## config.mk

```make
export PLATFORM = ihp-sg13g2
export DESIGN_NAME = dmem_lsu_ctrl
export DESIGN_NICKNAME = d
export VERILOG_FILES = /design/src/rtl/dmem_lsu_ctrl.sv
export SDC_FILE = /design/constraint.sdc
export NUM_CORES = 1
export LEC_CHECK = 0
export ABC_AREA = 1
export BUFFER_PORTS_ARGS = -buffer_cell sg13g2_buf_4
export CAP_MARGIN = 0
export CELL_PAD_IN_SITES_DETAIL_PLACEMENT = 1
export CELL_PAD_IN_SITES_GLOBAL_PLACEMENT = 1
export CORE_MARGIN = 17
export CORE_UTILIZATION = 41
export CTS_CLUSTER_DIAMETER = 100
export DETAILED_ROUTE_END_ITERATION = 6
export GPL_ROUTABILITY_DRIVEN = 0
export PLACE_DENSITY_LB_ADDON = 0.1
export SLEW_MARGIN = 20
export SYNTH_ARGS = -nofsm -noshare
export SYNTH_HDL_FRONTEND = slang
export SYNTH_SLANG_ARGS = --single-unit
```

## constraint.sdc

```tcl
create_clock -name clk -period 1.3 [get_ports clk]
set_input_delay 0.26 -clock clk [delete_from_list [all_inputs] [get_ports clk]]
set_output_delay 0.26 -clock clk [all_outputs]
set_load 0.02 [all_outputs]
```

## src/rtl/dmem_lsu_ctrl.sv

```systemverilog
// dmem_lsu_ctrl: load/store controller with lane extract/extend and sub-word read-modify-write.
// Define DMEM_MISALIGN_TRAP_EN to reject misaligned half/word accesses with resp_err.
module dmem_lsu_ctrl #(
    parameter int ADDR_WIDTH = 12
) (
    input  logic                  clk,
    input  logic                  rst_n,
    input  logic                  req_valid,
    output logic                  req_ready,
    input  logic                  req_we,
    input  logic [3:0]            req_sign_mask,
    input  logic [31:0]           req_addr,
    input  logic [31:0]           req_wdata,
    output logic                  resp_valid,
    output logic [31:0]           resp_rdata,
    output logic                  resp_err,
    output logic [ADDR_WIDTH-1:0] mem_addr,
    output logic                  mem_we,
    output logic [31:0]           mem_wdata,
    input  logic [31:0]           mem_rdata
);
    typedef enum logic [2:0] {IDLE, RD, WAIT, WR, RESP} state_t;
    state_t      state;
    logic        r_we, r_sign;
    logic [2:0]  r_mask;
    logic [1:0]  r_lo;
    logic [31:0] r_wdata;
    logic        req_err;
    logic [31:0] shifted, ld_data, lane_m, lane_d, merged;
    logic        unused_addr;
    assign unused_addr = ^req_addr[31:ADDR_WIDTH+2];
    assign req_ready = state == IDLE;
    always_comb begin
        req_err = !(req_sign_mask[2:0] == 3'b001 || req_sign_mask[2:0] == 3'b011 || req_sign_mask[2:0] == 3'b111);
`ifdef DMEM_MISALIGN_TRAP_EN
        req_err = req_err || (req_sign_mask[2:0] == 3'b011 && req_addr[0])
                          || (req_sign_mask[2:0] == 3'b111 && req_addr[1:0] != 2'b00);
`else
        req_err = req_err || 1'b0;
`endif
        shifted = r_mask == 3'b001 ? mem_rdata >> {r_lo, 3'b000} :
                  r_mask == 3'b011 ? mem_rdata >> {r_lo[1], 4'b0000} : mem_rdata;
        ld_data = r_mask == 3'b001 ? {{24{r_sign & shifted[7]}}, shifted[7:0]} :
                  r_mask == 3'b011 ? {{16{r_sign & shifted[15]}}, shifted[15:0]} : shifted;
        // only sub-word stores reach the merge, so mask is byte or half here
        lane_m  = r_mask == 3'b001 ? 32'h0000_00ff << {r_lo, 3'b000} : 32'h0000_ffff << {r_lo[1], 4'b0000};
        lane_d  = r_mask == 3'b001 ? {4{r_wdata[7:0]}} : {2{r_wdata[15:0]}};
        merged  = (mem_rdata & ~lane_m) | (lane_d & lane_m);
    end
    always_ff @(posedge clk or negedge rst_n) begin
        if (!rst_n) begin
            state      <= IDLE;
            r_we       <= 1'b0;
            r_sign     <= 1'b0;
            r_mask     <= 3'b000;
            r_lo       <= 2'b00;
            r_wdata    <= '0;
            resp_valid <= 1'b0;
            resp_rdata <= '0;
            resp_err   <= 1'b0;
            mem_addr   <= '0;
            mem_we     <= 1'b0;
            mem_wdata  <= '0;
        end else begin
            resp_valid <= 1'b0;
            mem_we     <= 1'b0;
            case (state)
                IDLE: if (req_valid) begin
                    r_we    <= req_we;
                    r_sign  <= req_sign_mask[3];
                    r_mask  <= req_sign_mask[2:0];
                    r_lo    <= req_addr[1:0];
                    r_wdata <= req_wdata;
                    if (req_err) begin
                        state      <= RESP;
                        resp_valid <= 1'b1;
                        resp_err   <= 1'b1;
                        resp_rdata <= '0;
                    end else begin
                        mem_addr <= req_addr[ADDR_WIDTH+1:2];
                        if (req_we && req_sign_mask[2:0] == 3'b111) begin
                            state     <= WR;
                            mem_we    <= 1'b1;
                            mem_wdata <= req_wdata;
                        end else begin
                            state <= RD;
                        end
                    end
                end
                RD: state <= WAIT;
                WAIT: if (r_we) begin
                    state     <= WR;
                    mem_we    <= 1'b1;
                    mem_wdata <= merged;
                end else begin
                    state      <= RESP;
                    resp_valid <= 1'b1;
                    resp_err   <= 1'b0;
                    resp_rdata <= ld_data;
                end
                WR: begin
                    state      <= RESP;
                    resp_valid <= 1'b1;
                    resp_err   <= 1'b0;
                    resp_rdata <= '0;
                end
                RESP: state <= IDLE;
                default: state <= IDLE;
            endcase
        end
    end
endmodule

```

==> qor.csv, run 1 <==
stage,metric,value,unit
clocking,CTS tree,done,
placement,pre-CTS setup slack,-0.0667,ns
logic_synthesis,register area share after synthesis,48.7,%
routing,# DRC,0,
cells_and_area,share of cells above drive strength 1,32.1,%
sta,"Hold Violations, Final",0,
logic_synthesis,Synth Register Bits,105,
sta,# setup viols final,0,
setup_path,capturing point of the worst reg2reg path,mem_addr[6]$_DFFE_PN0P_,
setup_path,Worst R2R Start,state[2]$_DFFE_PN0P_,
logic_synthesis,Post-Syn Area per Cell,15.0,sq um
sta,Slew @ Worst Pin,0.243,ns
routing,DR pass1 iterations,4,
logic_synthesis,Area contributors post-synth,"dfrbpq_1, o21ai_1, nand2_1",
placement,PortBufs,165,
setup_path,Critical Path Max Stage Delay,0.20,ns
cells_and_area,FILL cells,1670,
sta,RSZ-0062 raised after global routing,true,
sta,post-route clock period utilization,94.8,%
clocking,CTS Sinks,105,
die,die area,37800,sq um
logic_synthesis,Post-synth top flop,dfrbpq_1,
die,standard-cell rows,41,
pwr,Cell Pwr Density,1090,nW/um^2
die,Core Area,24800,sq um
min_path,Hold Path End,r_wdata[13]$_DFFE_PN0P_,
routing,vias per std cell,5.88,
sta,pins over their fanout limit,1,
min_path,Hold Crit Depth,3,
setup_path,Crit path required time,1.48,ns
setup_path,"most used cell, CP",buf_1,
setup_path,R2R cell count,8,
cells_and_area,n_diodes,0,
routing,Iteration-0 DRC Markers,307,
global_route,initial antenna violation count,0,
die,Die H,194,um
logic_synthesis,yosys warns,1,
sta,Hold Slack,0.128,ns
sta,crit path time final,1.23,ns
flow_run,Max Cap Viol,0,
outcome,failing checks,max-fanout violations,
min_path,hold path start,req_wdata[13],
routing,Detailed Route WL,29.0,mm
cells_and_area,Nets,1064,
clocking,later-pin clock latency in the skew report,0.30,ns
logic_synthesis,share of the synthesized area in the top cell type,48.7,%
pwr,leak pwr,664,nW
outcome,status,finished with violations,
sta,Peak Freq,0.812,GHz
min_path,Hold WC Path Type,primary input to register,
clocking,htree depth,4,
global_route,vias in the first global route,6173,
clocking,Worst-path clk slew,0.03,ns
logic_synthesis,Post-Syn Instances,706,
sta,worst clock skew,0.00395,ns
cells_and_area,Area growth syn-to-layout,37.0,%
die,I/O Pins,184,
setup_path,reg2reg setup slack,0.07,ns
global_route,Congestion Overflow GR,0,
cells_and_area,Final Instance Area,14500,sq um
setup_path,Crit. End Element,register,
global_route,first-pass GRT wire length,44.4,mm
die,Die X,194,um
setup_path,Worst Setup Start Kind,register,
setup_path,worst-path fanout max,8,
die,initial core utilization,42.6,%
sta,max-slew violation count,0,
setup_path,WP data arrival,1.42,ns
setup_path,Worst path slowest cell,dfrbpq_1,
logic_synthesis,synthesized area,10600,sq um
placement,Post-DP Area,13500,sq um
routing,via count,5672,
global_route,largest net degree at the start of global routing,17,
logic_synthesis,Netlist cell types,26,
pwr,Power Total,15.7,mW
global_route,GRT Overall Usage,10.3,%
clocking,Num CTS Buffers,17,
logic_synthesis,total nets after synthesis,810,
placement,HPWL after DPL,24.0,mm
pwr,"IR drop worst, VDD",13000,uV
routing,Routed Antenna Nets,0,
sta,setup ws final,0.0681,ns
die,Tapcells,0,
sta,Slew HR,90.3,%
setup_path,kind of critical path,register to register,
logic_synthesis,top cell type by total area after synthesis,dfrbpq_1,
routing,DR WL/cell,30.1,um
clocking,CTS root buffer,buf_8,
clocking,clk buf depth,2,
setup_path,critical-path cell list,nor2_2 > nand2_2 > buf_1 > buf_1 > nor3_1 > buf_2 > buf_4 > mux2_1,
## worst max-delay path, delay by kind of cell, from the launching register on
| kind | cells | cell delay [ns] |
|---|---|---|
| multiplexers | 1 | 0.17 |
| flip-flops | 1 | 0.20 |
| AND/OR/NAND/NOR | 3 | 0.28 |
| buffers and inverters | 4 | 0.46 |
## worst max path at each step
stage,slack (ns),startpoint,cells past startpoint,end
floorplan,0.1,r_mask[2]$_DFFE_PN0P_,14,resp_rdata[27]$_DFFE_PN0P_
global placement,-0.02,req_sign_mask[0],10,mem_wdata[3]$_DFFE_PN0P_
detailed placement,-0.07,req_sign_mask[0],10,mem_wdata[14]$_DFFE_PN0P_
CTS,0.01,state[1]$_DFFE_PN0P_,7,mem_wdata[1]$_DFFE_PN0P_
global route,-0.01,r_mask[0]$_DFFE_PN0P_,10,resp_rdata[14]$_DFFE_PN0P_
finish,0.07,state[2]$_DFFE_PN0P_,8,mem_addr[6]$_DFFE_PN0P_
## Yosys cell counts, types with 13 or more instances
master    count
nand3_1      34
nand2b_1     14
buf_2        13
buf_1        14
inv_1        75
nand2_1     109
nor2_1       29
o21ai_1      96
nand2_2      46
nor3_1       17
dfrbpq_1    105
mux2_1       19
a21oi_1      70
## kinds of logic (layout without fill, tap and decap cells)
family	Yosys count	count (layout)	share of synthesized area (%)
AOI/OAI and AO/OA	182	182	16.0
muxes	19	19	3.27
buffers and inverters	123	382	9.30
DFF	105	105	48.7
and+or+nand+nor	277	277	22.7
## per-stage QoR
stage          util [%]  TNS [ns]  instances
5_1_grt            58.4   -0.0509        965
4_1_cts            57.5         0        952
3_5_place_dp       54.3    -0.784        928
3_3_place_gp       54.3   -0.0638        928
2_1_floorplan         -         0        706
6_report           58.4         0        965
## power breakdown
| group | switching [mW] | total, mW | internal (mW) |
|---|---|---|---|
| combinational | 3.23 | 5.92 | 2.69 |
| sequential | 0.594 | 6.99 | 6.39 |
| clock | 0.961 | 2.82 | 1.86 |
## registers in the layout, summed over array words and instances (netlist names)
| signal | flops |
|---|---|
| resp_rdata | 32 |
| state | 3 |
| mem_addr | 12 |
| mem_wdata | 32 |
| resp_err | 1 |
| r_wdata | 16 |
| r_we | 1 |
| r_lo | 2 |
| r_mask | 3 |
| mem_we | 1 |
| resp_valid | 1 |
| r_sign | 1 |
## metal layers
metal	track usage, %	routed length, um
Metal2	25.1	15100
Metal3	16.8	13300
Metal4	0.209	586
Metal5	0	0
## cell usage in the layout (no fill, tap or decap), drive strengths merged
cell type / synthesis / layout
buf: 41 / 293
nand2: 155 / 155
dfrbpq: 105 / 105
o21ai: 96 / 96
inv: 82 / 89
a21oi: 71 / 71
nor2: 36 / 36
nand3: 34 / 34
mux2: 19 / 19
nor3: 19 / 19
nand2b: 14 / 14
nor2b: 13 / 13
a22oi: 12 / 12
and3: 5 / 5
a21o: 3 / 3
nand4: 1 / 1
## area by class of cell
| cell class | count | area, sq um | area share, % |
|---|---|---|---|
| Clock buffer | 17 | 749 | 5.18 |
| Timing Repair Buffer | 276 | 3570 | 24.7 |
| Inverter | 82 | 483 | 3.34 |
| Clock inverter | 7 | 38.1 | 0.263 |
| Sequential cell | 105 | 5150 | 35.6 |
| Multi-Input combinational cell | 478 | 4480 | 31.0 |
## repair_timing
action,CTS,global route
hold buffers,0,0
gates cloned,0,0
pin swaps,0,7
setup endpoints to repair,37,67
gates resized for setup,3,29
setup buffers,0,13
Note: power is estimated with default switching activity, not from simulation.
==> run 2, diff against run 1 <==
--- a/config.mk
+++ b/config.mk
@@ -5,13 +5,12 @@
 export SDC_FILE = /design/constraint.sdc
 export NUM_CORES = 1
 export LEC_CHECK = 0
-export ABC_AREA = 1
 export BUFFER_PORTS_ARGS = -buffer_cell sg13g2_buf_4
 export CAP_MARGIN = 0
 export CELL_PAD_IN_SITES_DETAIL_PLACEMENT = 1
 export CELL_PAD_IN_SITES_GLOBAL_PLACEMENT = 1
 export CORE_MARGIN = 17
-export CORE_UTILIZATION = 41
+export CORE_UTILIZATION = 42
 export CTS_CLUSTER_DIAMETER = 100
 export DETAILED_ROUTE_END_ITERATION = 6
 export GPL_ROUTABILITY_DRIVEN = 0
==> qor.csv, run 2 <==
stage,metric,value,unit
setup_path,reg2reg setup slack,0.07,ns
die,Die X,190,um
routing,via count,4769,
flow_run,Max Cap Viol,0,
logic_synthesis,top cell type by total area after synthesis,dfrbpq_1,
placement,HPWL after DPL,22.1,mm
global_route,Congestion Overflow GR,0,
die,initial core utilization,43.5,%
cells_and_area,most frequent cells in the layout,"buf_4, mux2_1, dfrbpq_1",
cells_and_area,"most common cell after layout, fill and taps aside",buf_4,
logic_synthesis,Netlist cell types,29,
setup_path,Critical Path Max Stage Delay,0.22,ns
placement,PortBufs,165,
clocking,htree depth,4,
logic_synthesis,synthesized area,10200,sq um
clocking,CTS Sinks,105,
sta,Slew @ Worst Pin,0.293,ns
setup_path,kind of critical path,register to register,
routing,DR pass1 iterations,4,
placement,placed cell count,730,
cells_and_area,top flop regs,"mem_wdata: 32 flops, resp_rdata: 32 flops, r_wdata: 16 flops",
sta,Slew HR,88.3,%
sta,pins over their fanout limit,1,
logic_synthesis,Commonest cells post-synth,"mux2_1, dfrbpq_1, o21ai_1",
sta,"Hold Violations, Final",0,
global_route,vias in the first global route,5269,
routing,vias per std cell,6.29,
logic_synthesis,largest family of logic cells by synthesized area,multiplexers,
clocking,hold_buf cts,0,
min_path,Hold WC Path Type,primary input to register,
logic_synthesis,post-synthesis simple-gate area fraction,10.0,%
global_route,GRT Overall Usage,10.0,%
routing,# DRC,0,
sta,Peak Freq,0.813,GHz
sta,worst clock skew,0.0123,ns
clocking,Num CTS Buffers,17,
setup_path,Crit path required time,1.48,ns
routing,Detailed Route WL,26.8,mm
logic_synthesis,total nets after synthesis,624,
clocking,clk buf depth,2,
pwr,Cell Pwr Density,1200,nW/um^2
sta,Fin Setup TNS,0,ns
outcome,failing checks,max-fanout violations,
logic_synthesis,Area contributors post-synth,"dfrbpq_1, mux2_1, o21ai_1",
routing,Iteration-0 DRC Markers,235,
sta,RSZ-0062 raised after global routing,true,
logic_synthesis,xor/xnor share of the synthesized area,0,%
routing,DR WL/cell,35.3,um
logic_synthesis,multiplexer share of the synthesized area,23.0,%
die,die area,36100,sq um
logic_synthesis,yosys warns,1,
sta,# setup viols final,0,
cells_and_area,Final Instance Count excl. Fillers,758,
logic_synthesis,Synth Register Bits,105,
setup_path,Worst Setup Start Kind,register,
cells_and_area,n_diodes,0,
setup_path,worst-path fanout max,8,
setup_path,Crit. End Element,register,
die,Tapcells,0,
global_route,largest net degree at the start of global routing,17,
outcome,status,finished with violations,
pwr,leak pwr,657,nW
logic_synthesis,Post-Syn Area per Cell,19.7,sq um
cells_and_area,share of cells above drive strength 1,31.9,%
logic_synthesis,Post-Syn Instances,520,
die,Core Area,23500,sq um
logic_synthesis,"count leader, synth",mux2_1,
die,standard-cell rows,40,
sta,crit path time final,1.23,ns
clocking,later-pin clock latency in the skew report,0.31,ns
global_route,first-pass GRT wire length,39.9,mm
logic_synthesis,post-synthesis compound-gate area fraction,11.1,%
placement,pre-CTS setup slack,-0.0477,ns
clocking,CTS tree,done,
sta,post-route clock period utilization,94.6,%
pwr,"IR drop worst, VDD",9730,uV
routing,Routed Antenna Nets,0,
die,I/O Pins,184,
global_route,initial antenna violation count,0,
setup_path,critical-path cell list,nand2b_2 > o21ai_1 > buf_4 > mux2_1 > mux2_1 > mux2_1,
sta,max-slew violation count,0,
clocking,CTS root buffer,buf_8,
setup_path,Worst path slowest cell,dfrbpq_2,
die,Die H,190,um
logic_synthesis,share of the synthesized area in the top cell type,50.3,%
setup_path,"most used cell, CP",mux2_1,
logic_synthesis,Post-synth top flop,dfrbpq_1,
cells_and_area,Area growth syn-to-layout,36.2,%
sta,setup ws final,0.0704,ns
logic_synthesis,register area share after synthesis,50.3,%
clocking,Worst-path clk slew,0.03,ns
cells_and_area,Nets,857,
setup_path,WP data arrival,1.41,ns
[run 2: changes by cell type in the layout (fill, tap and decap cells not counted), moves of 11 or more]
cell     previous run  this run
nand2_2            48         1
nor3_1             15         1
nor2_1             27         7
buf_1              62        51
a21oi_1            67        20
inv_1              79        19
mux2_1             19       113
nand2_1           107        44
[run 2: path summary, 6_finish.rpt]
kind,start,cells after the start,endpoint
worst max register to register,r_mask[1]$_DFFE_PN0P_,6,mem_wdata[17]$_DFFE_PN0P_
min in group asynchronous,rst_n,1,mem_wdata[31]$_DFFE_PN0P_
worst min register to register,resp_err$_DFFE_PN0P_,2,resp_err$_DFFE_PN0P_
worst min-delay path,req_valid,3,state[0]$_DFFE_PN0P_
max in group asynchronous,rst_n,3,r_wdata[5]$_DFFE_PN0P_
worst max-delay path,r_mask[1]$_DFFE_PN0P_,6,mem_wdata[17]$_DFFE_PN0P_
[run 2: cell type report]
class | instances | area (sq um)
Fill cell | 1429 | 9570
Sequential cell | 105 | 5150
Multi-Input combinational cell | 359 | 4540
Timing Repair Buffer | 257 | 3390
Clock buffer | 17 | 749
Inverter | 13 | 76.2
Clock inverter | 7 | 38.1
[run 2: through the flow]
step / hold WS (ns) / utilization [%] / total power, mW / instance area [sq um]
after floorplan: 0.270 / - / 11.1 / 10200
after global placement: 0.286 / 55.6 / 13.7 / 13100
after detailed placement: 0.290 / 55.6 / 13.9 / 13100
after CTS: 0.122 / 59.0 / 16.8 / 13900
after global routing: 0.0802 / 59.3 / 17.6 / 13900
final: 0.143 / 59.3 / 16.7 / 13900
[run 2: repair_timing]
| action | 4_1_cts | 5_1_grt |
|---|---|---|
| setup buffers | 1 | 3 |
| pin swaps | 1 | 7 |
| setup endpoints to repair | 2 | 61 |
| gates resized for setup | 1 | 17 |
[run 2: report_power, final]
part / internal (mW) / switching [mW] / total, mW
Clock: 1.86 / 0.950 / 2.81
Sequential: 6.50 / 0.682 / 7.18
Combinational: 3.61 / 3.15 / 6.75
Total: 12.0 / 4.78 / 16.7
[run 2: cell families after synthesis]
group                  after synthesis
AO/OA/AOI/OAI                      120
flip-flops                         105
AND/OR/NAND/NOR                    118
buffers and inverters               56
multiplexers                       121
[run 2: critical path, delay by kind of cell (launching register included)]
kind | cells | cell delay, ns
buffers and inverters | 1 | 0.16
and+or+nand+nor | 1 | 0.14
DFF | 1 | 0.22
muxes | 3 | 0.45
AOI/OAI and AO/OA | 1 | 0.13
[run 2: metal layers]
metal / wire, um / track usage (%) / up-vias
Metal5: 0 / 0 / -
Metal4: 721 / 0 / 0
Metal3: 12300 / 16.4 / 67
Metal2: 13700 / 24.6 / 2278
Metal1: - / - / 2424
==> run 3, diff against run 2 <==
--- a/config.mk
+++ b/config.mk
@@ -5,12 +5,13 @@
 export SDC_FILE = /design/constraint.sdc
 export NUM_CORES = 1
 export LEC_CHECK = 0
+export ABC_CLOCK_PERIOD_IN_PS = 1300
 export BUFFER_PORTS_ARGS = -buffer_cell sg13g2_buf_4
 export CAP_MARGIN = 0
 export CELL_PAD_IN_SITES_DETAIL_PLACEMENT = 1
 export CELL_PAD_IN_SITES_GLOBAL_PLACEMENT = 1
 export CORE_MARGIN = 17
-export CORE_UTILIZATION = 42
+export CORE_UTILIZATION = 30
 export CTS_CLUSTER_DIAMETER = 100
 export DETAILED_ROUTE_END_ITERATION = 6
 export GPL_ROUTABILITY_DRIVEN = 0
==> qor.csv, run 3 (synthesized netlist as in run 2, its figures left out) <==
stage,metric,value,unit
routing,# DRC,0,
pwr,Power Total,17.2,mW
routing,Routed Antenna Nets,0,
pwr,Cell Pwr Density,1200,nW/um^2
clocking,CTS root buffer,buf_8,
sta,post-route clock period utilization,93.2,%
cells_and_area,top flop regs,"mem_wdata: 32 flops, resp_rdata: 32 flops, r_wdata: 16 flops",
clocking,htree depth,4,
pwr,"IR drop worst, VDD",17100,uV
cells_and_area,share of cells above drive strength 1,33.0,%
placement,PortBufs,165,
routing,Iteration-0 DRC Markers,204,
routing,DR WL/cell,37.5,um
sta,Slew @ Worst Pin,0.249,ns
sta,crit path time final,1.21,ns
die,Die X,219,um
setup_path,Worst R2R Start,state[1]$_DFFE_PN0P_,
clocking,clk buf depth,2,
die,Core Area,33400,sq um
min_path,Hold Path End,r_wdata[3]$_DFFE_PN0P_,
pwr,Combinational Power Share,41.8,%
routing,vias per std cell,6.21,
flow_run,Max Cap Viol,0,
setup_path,Worst Setup Start Kind,register,
setup_path,Crit path required time,1.48,ns
sta,# setup viols final,0,
die,I/O Pins,184,
min_path,Hold WC Path Type,primary input to register,
sta,pins over their fanout limit,1,
setup_path,capturing point of the worst reg2reg path,mem_wdata[0]$_DFFE_PN0P_,
global_route,vias in the first global route,5333,
cells_and_area,Final Instance Area,14300,sq um
setup_path,WP data arrival,1.39,ns
min_path,Hold Crit Depth,2,
clocking,CTS tree,done,
global_route,GRT Overall Usage,8.08,%
routing,Detailed Route WL,29.0,mm
pwr,Int Power,12.2,mW
die,initial core utilization,30.6,%
setup_path,reg2reg setup slack,0.09,ns
placement,placed cell count,742,
cells_and_area,FILL cells,2196,
pwr,Clk pwr share,16.5,%
cells_and_area,Area growth syn-to-layout,39.5,%
setup_path,R2R cell count,6,
outcome,failing checks,max-fanout violations,
cells_and_area,"most common cell after layout, fill and taps aside",buf_4,
sta,worst clock skew,0.00466,ns
global_route,Congestion Overflow GR,0,
global_route,initial antenna violation count,0,
cells_and_area,Final Instance Count excl. Fillers,772,
sta,Hold Slack,0.154,ns
clocking,later-pin clock latency in the skew report,0.30,ns
die,Tapcells,0,
sta,max-slew violation count,0,
outcome,status,finished with violations,
placement,Post-DP Area,13400,sq um
sta,Peak Freq,0.826,GHz
cells_and_area,register area,5150,sq um
cells_and_area,Multi-input gate area,4550,sq um
cells_and_area,Nets,871,
setup_path,kind of critical path,register to register,
clocking,Worst-path clk slew,0.03,ns
clocking,hold_buf cts,0,
sta,Slew HR,90.1,%
setup_path,Crit. End Element,register,
sta,RSZ-0062 raised after global routing,true,
die,Die H,219,um
cells_and_area,final core occ,42.7,%
sta,"Hold Violations, Final",0,
clocking,Num CTS Buffers,17,
routing,via count,4793,
cells_and_area,most frequent cells in the layout,"buf_4, mux2_1, dfrbpq_1",
pwr,Seq pwr share,41.7,%
die,die area,47800,sq um
min_path,hold path start,req_wdata[3],
placement,HPWL after DPL,24.0,mm
global_route,first-pass GRT wire length,42.2,mm
die,standard-cell rows,48,
pwr,Sw Ratio,28.6,%
global_route,largest net degree at the start of global routing,17,
pwr,leak pwr,1270,nW
pwr,Psw,4.92,mW
clocking,CTS Sinks,105,
cells_and_area,n_diodes,0,
setup_path,worst-path fanout max,7,
routing,DR pass1 iterations,4,
run 3: final cells by class:
cell class	instances	area share [%]
Sequential cell	105	36.1
Multi-Input combinational cell	359	31.9
Timing Repair Buffer	271	26.0
Clock buffer	17	5.25
Inverter	13	0.534
Clock inverter	7	0.267
run 3: power by group through the flow:
stage          logic, mW  registers [mW]  clock network, mW
2_1_floorplan       3.53            7.55                  0
3_3_place_gp        7.10            7.18                  0
3_5_place_dp        7.18            7.19                  0
4_1_cts             7.22            7.17               2.88
5_1_grt             7.72            7.31               3.01
6_report            7.18            7.16               2.83
run 3: timing repair:
action	in CTS	in global routing
resized for setup	1	10
endpoints found under the hold margin	0	0
pin swaps	0	5
setup buffers	0	6
endpoints found under the setup margin	1	40
run 3: how the worst max path moves through the flow:
stage                     startpoint                         to  cells past startpoint
2_1_floorplan       req_sign_mask[2]   mem_wdata[0]$_DFFE_PN0P_                      7
3_3_place_gp        req_sign_mask[2]   mem_wdata[1]$_DFFE_PN0P_                      9
3_5_place_dp        req_sign_mask[2]  mem_wdata[22]$_DFFE_PN0P_                      9
4_1_cts        r_mask[2]$_DFFE_PN0P_  resp_rdata[5]$_DFFE_PN0P_                      6
5_1_grt        r_mask[2]$_DFFE_PN0P_  resp_rdata[5]$_DFFE_PN0P_                      6
6_report        state[1]$_DFFE_PN0P_   mem_wdata[0]$_DFFE_PN0P_                      6
run 3: critical path, cell delays in order (launching register included):
cell,delay (ns)
dfrbpq_1,0.24
or4_1,0.24
o21ai_1,0.16
buf_8,0.14
buf_8,0.08
buf_8,0.07
mux2_1,0.15
run 3: per-layer routing:
metal / wire length (um) / vias to the layer above / track usage (%) / share of wire (%)
Metal1: - / 2458 / - / -
Metal2: 15000 / 2305 / 18.9 / 52
Metal3: 13800 / 30 / 13.8 / 48
Metal4: 207 / 0 / 0.110 / 0.71
Metal5: 0 / - / 0 / 0
run 3: per-stage QoR:
stage | setup WS, ns | setup TNS (ns)
finish | 0.0886 | 0
global route | -0.00692 | -0.00792
CTS | 0.0248 | 0
detailed placement | -0.0952 | -1.98
global placement | -0.0867 | -1.87
floorplan | 0.140 | 0
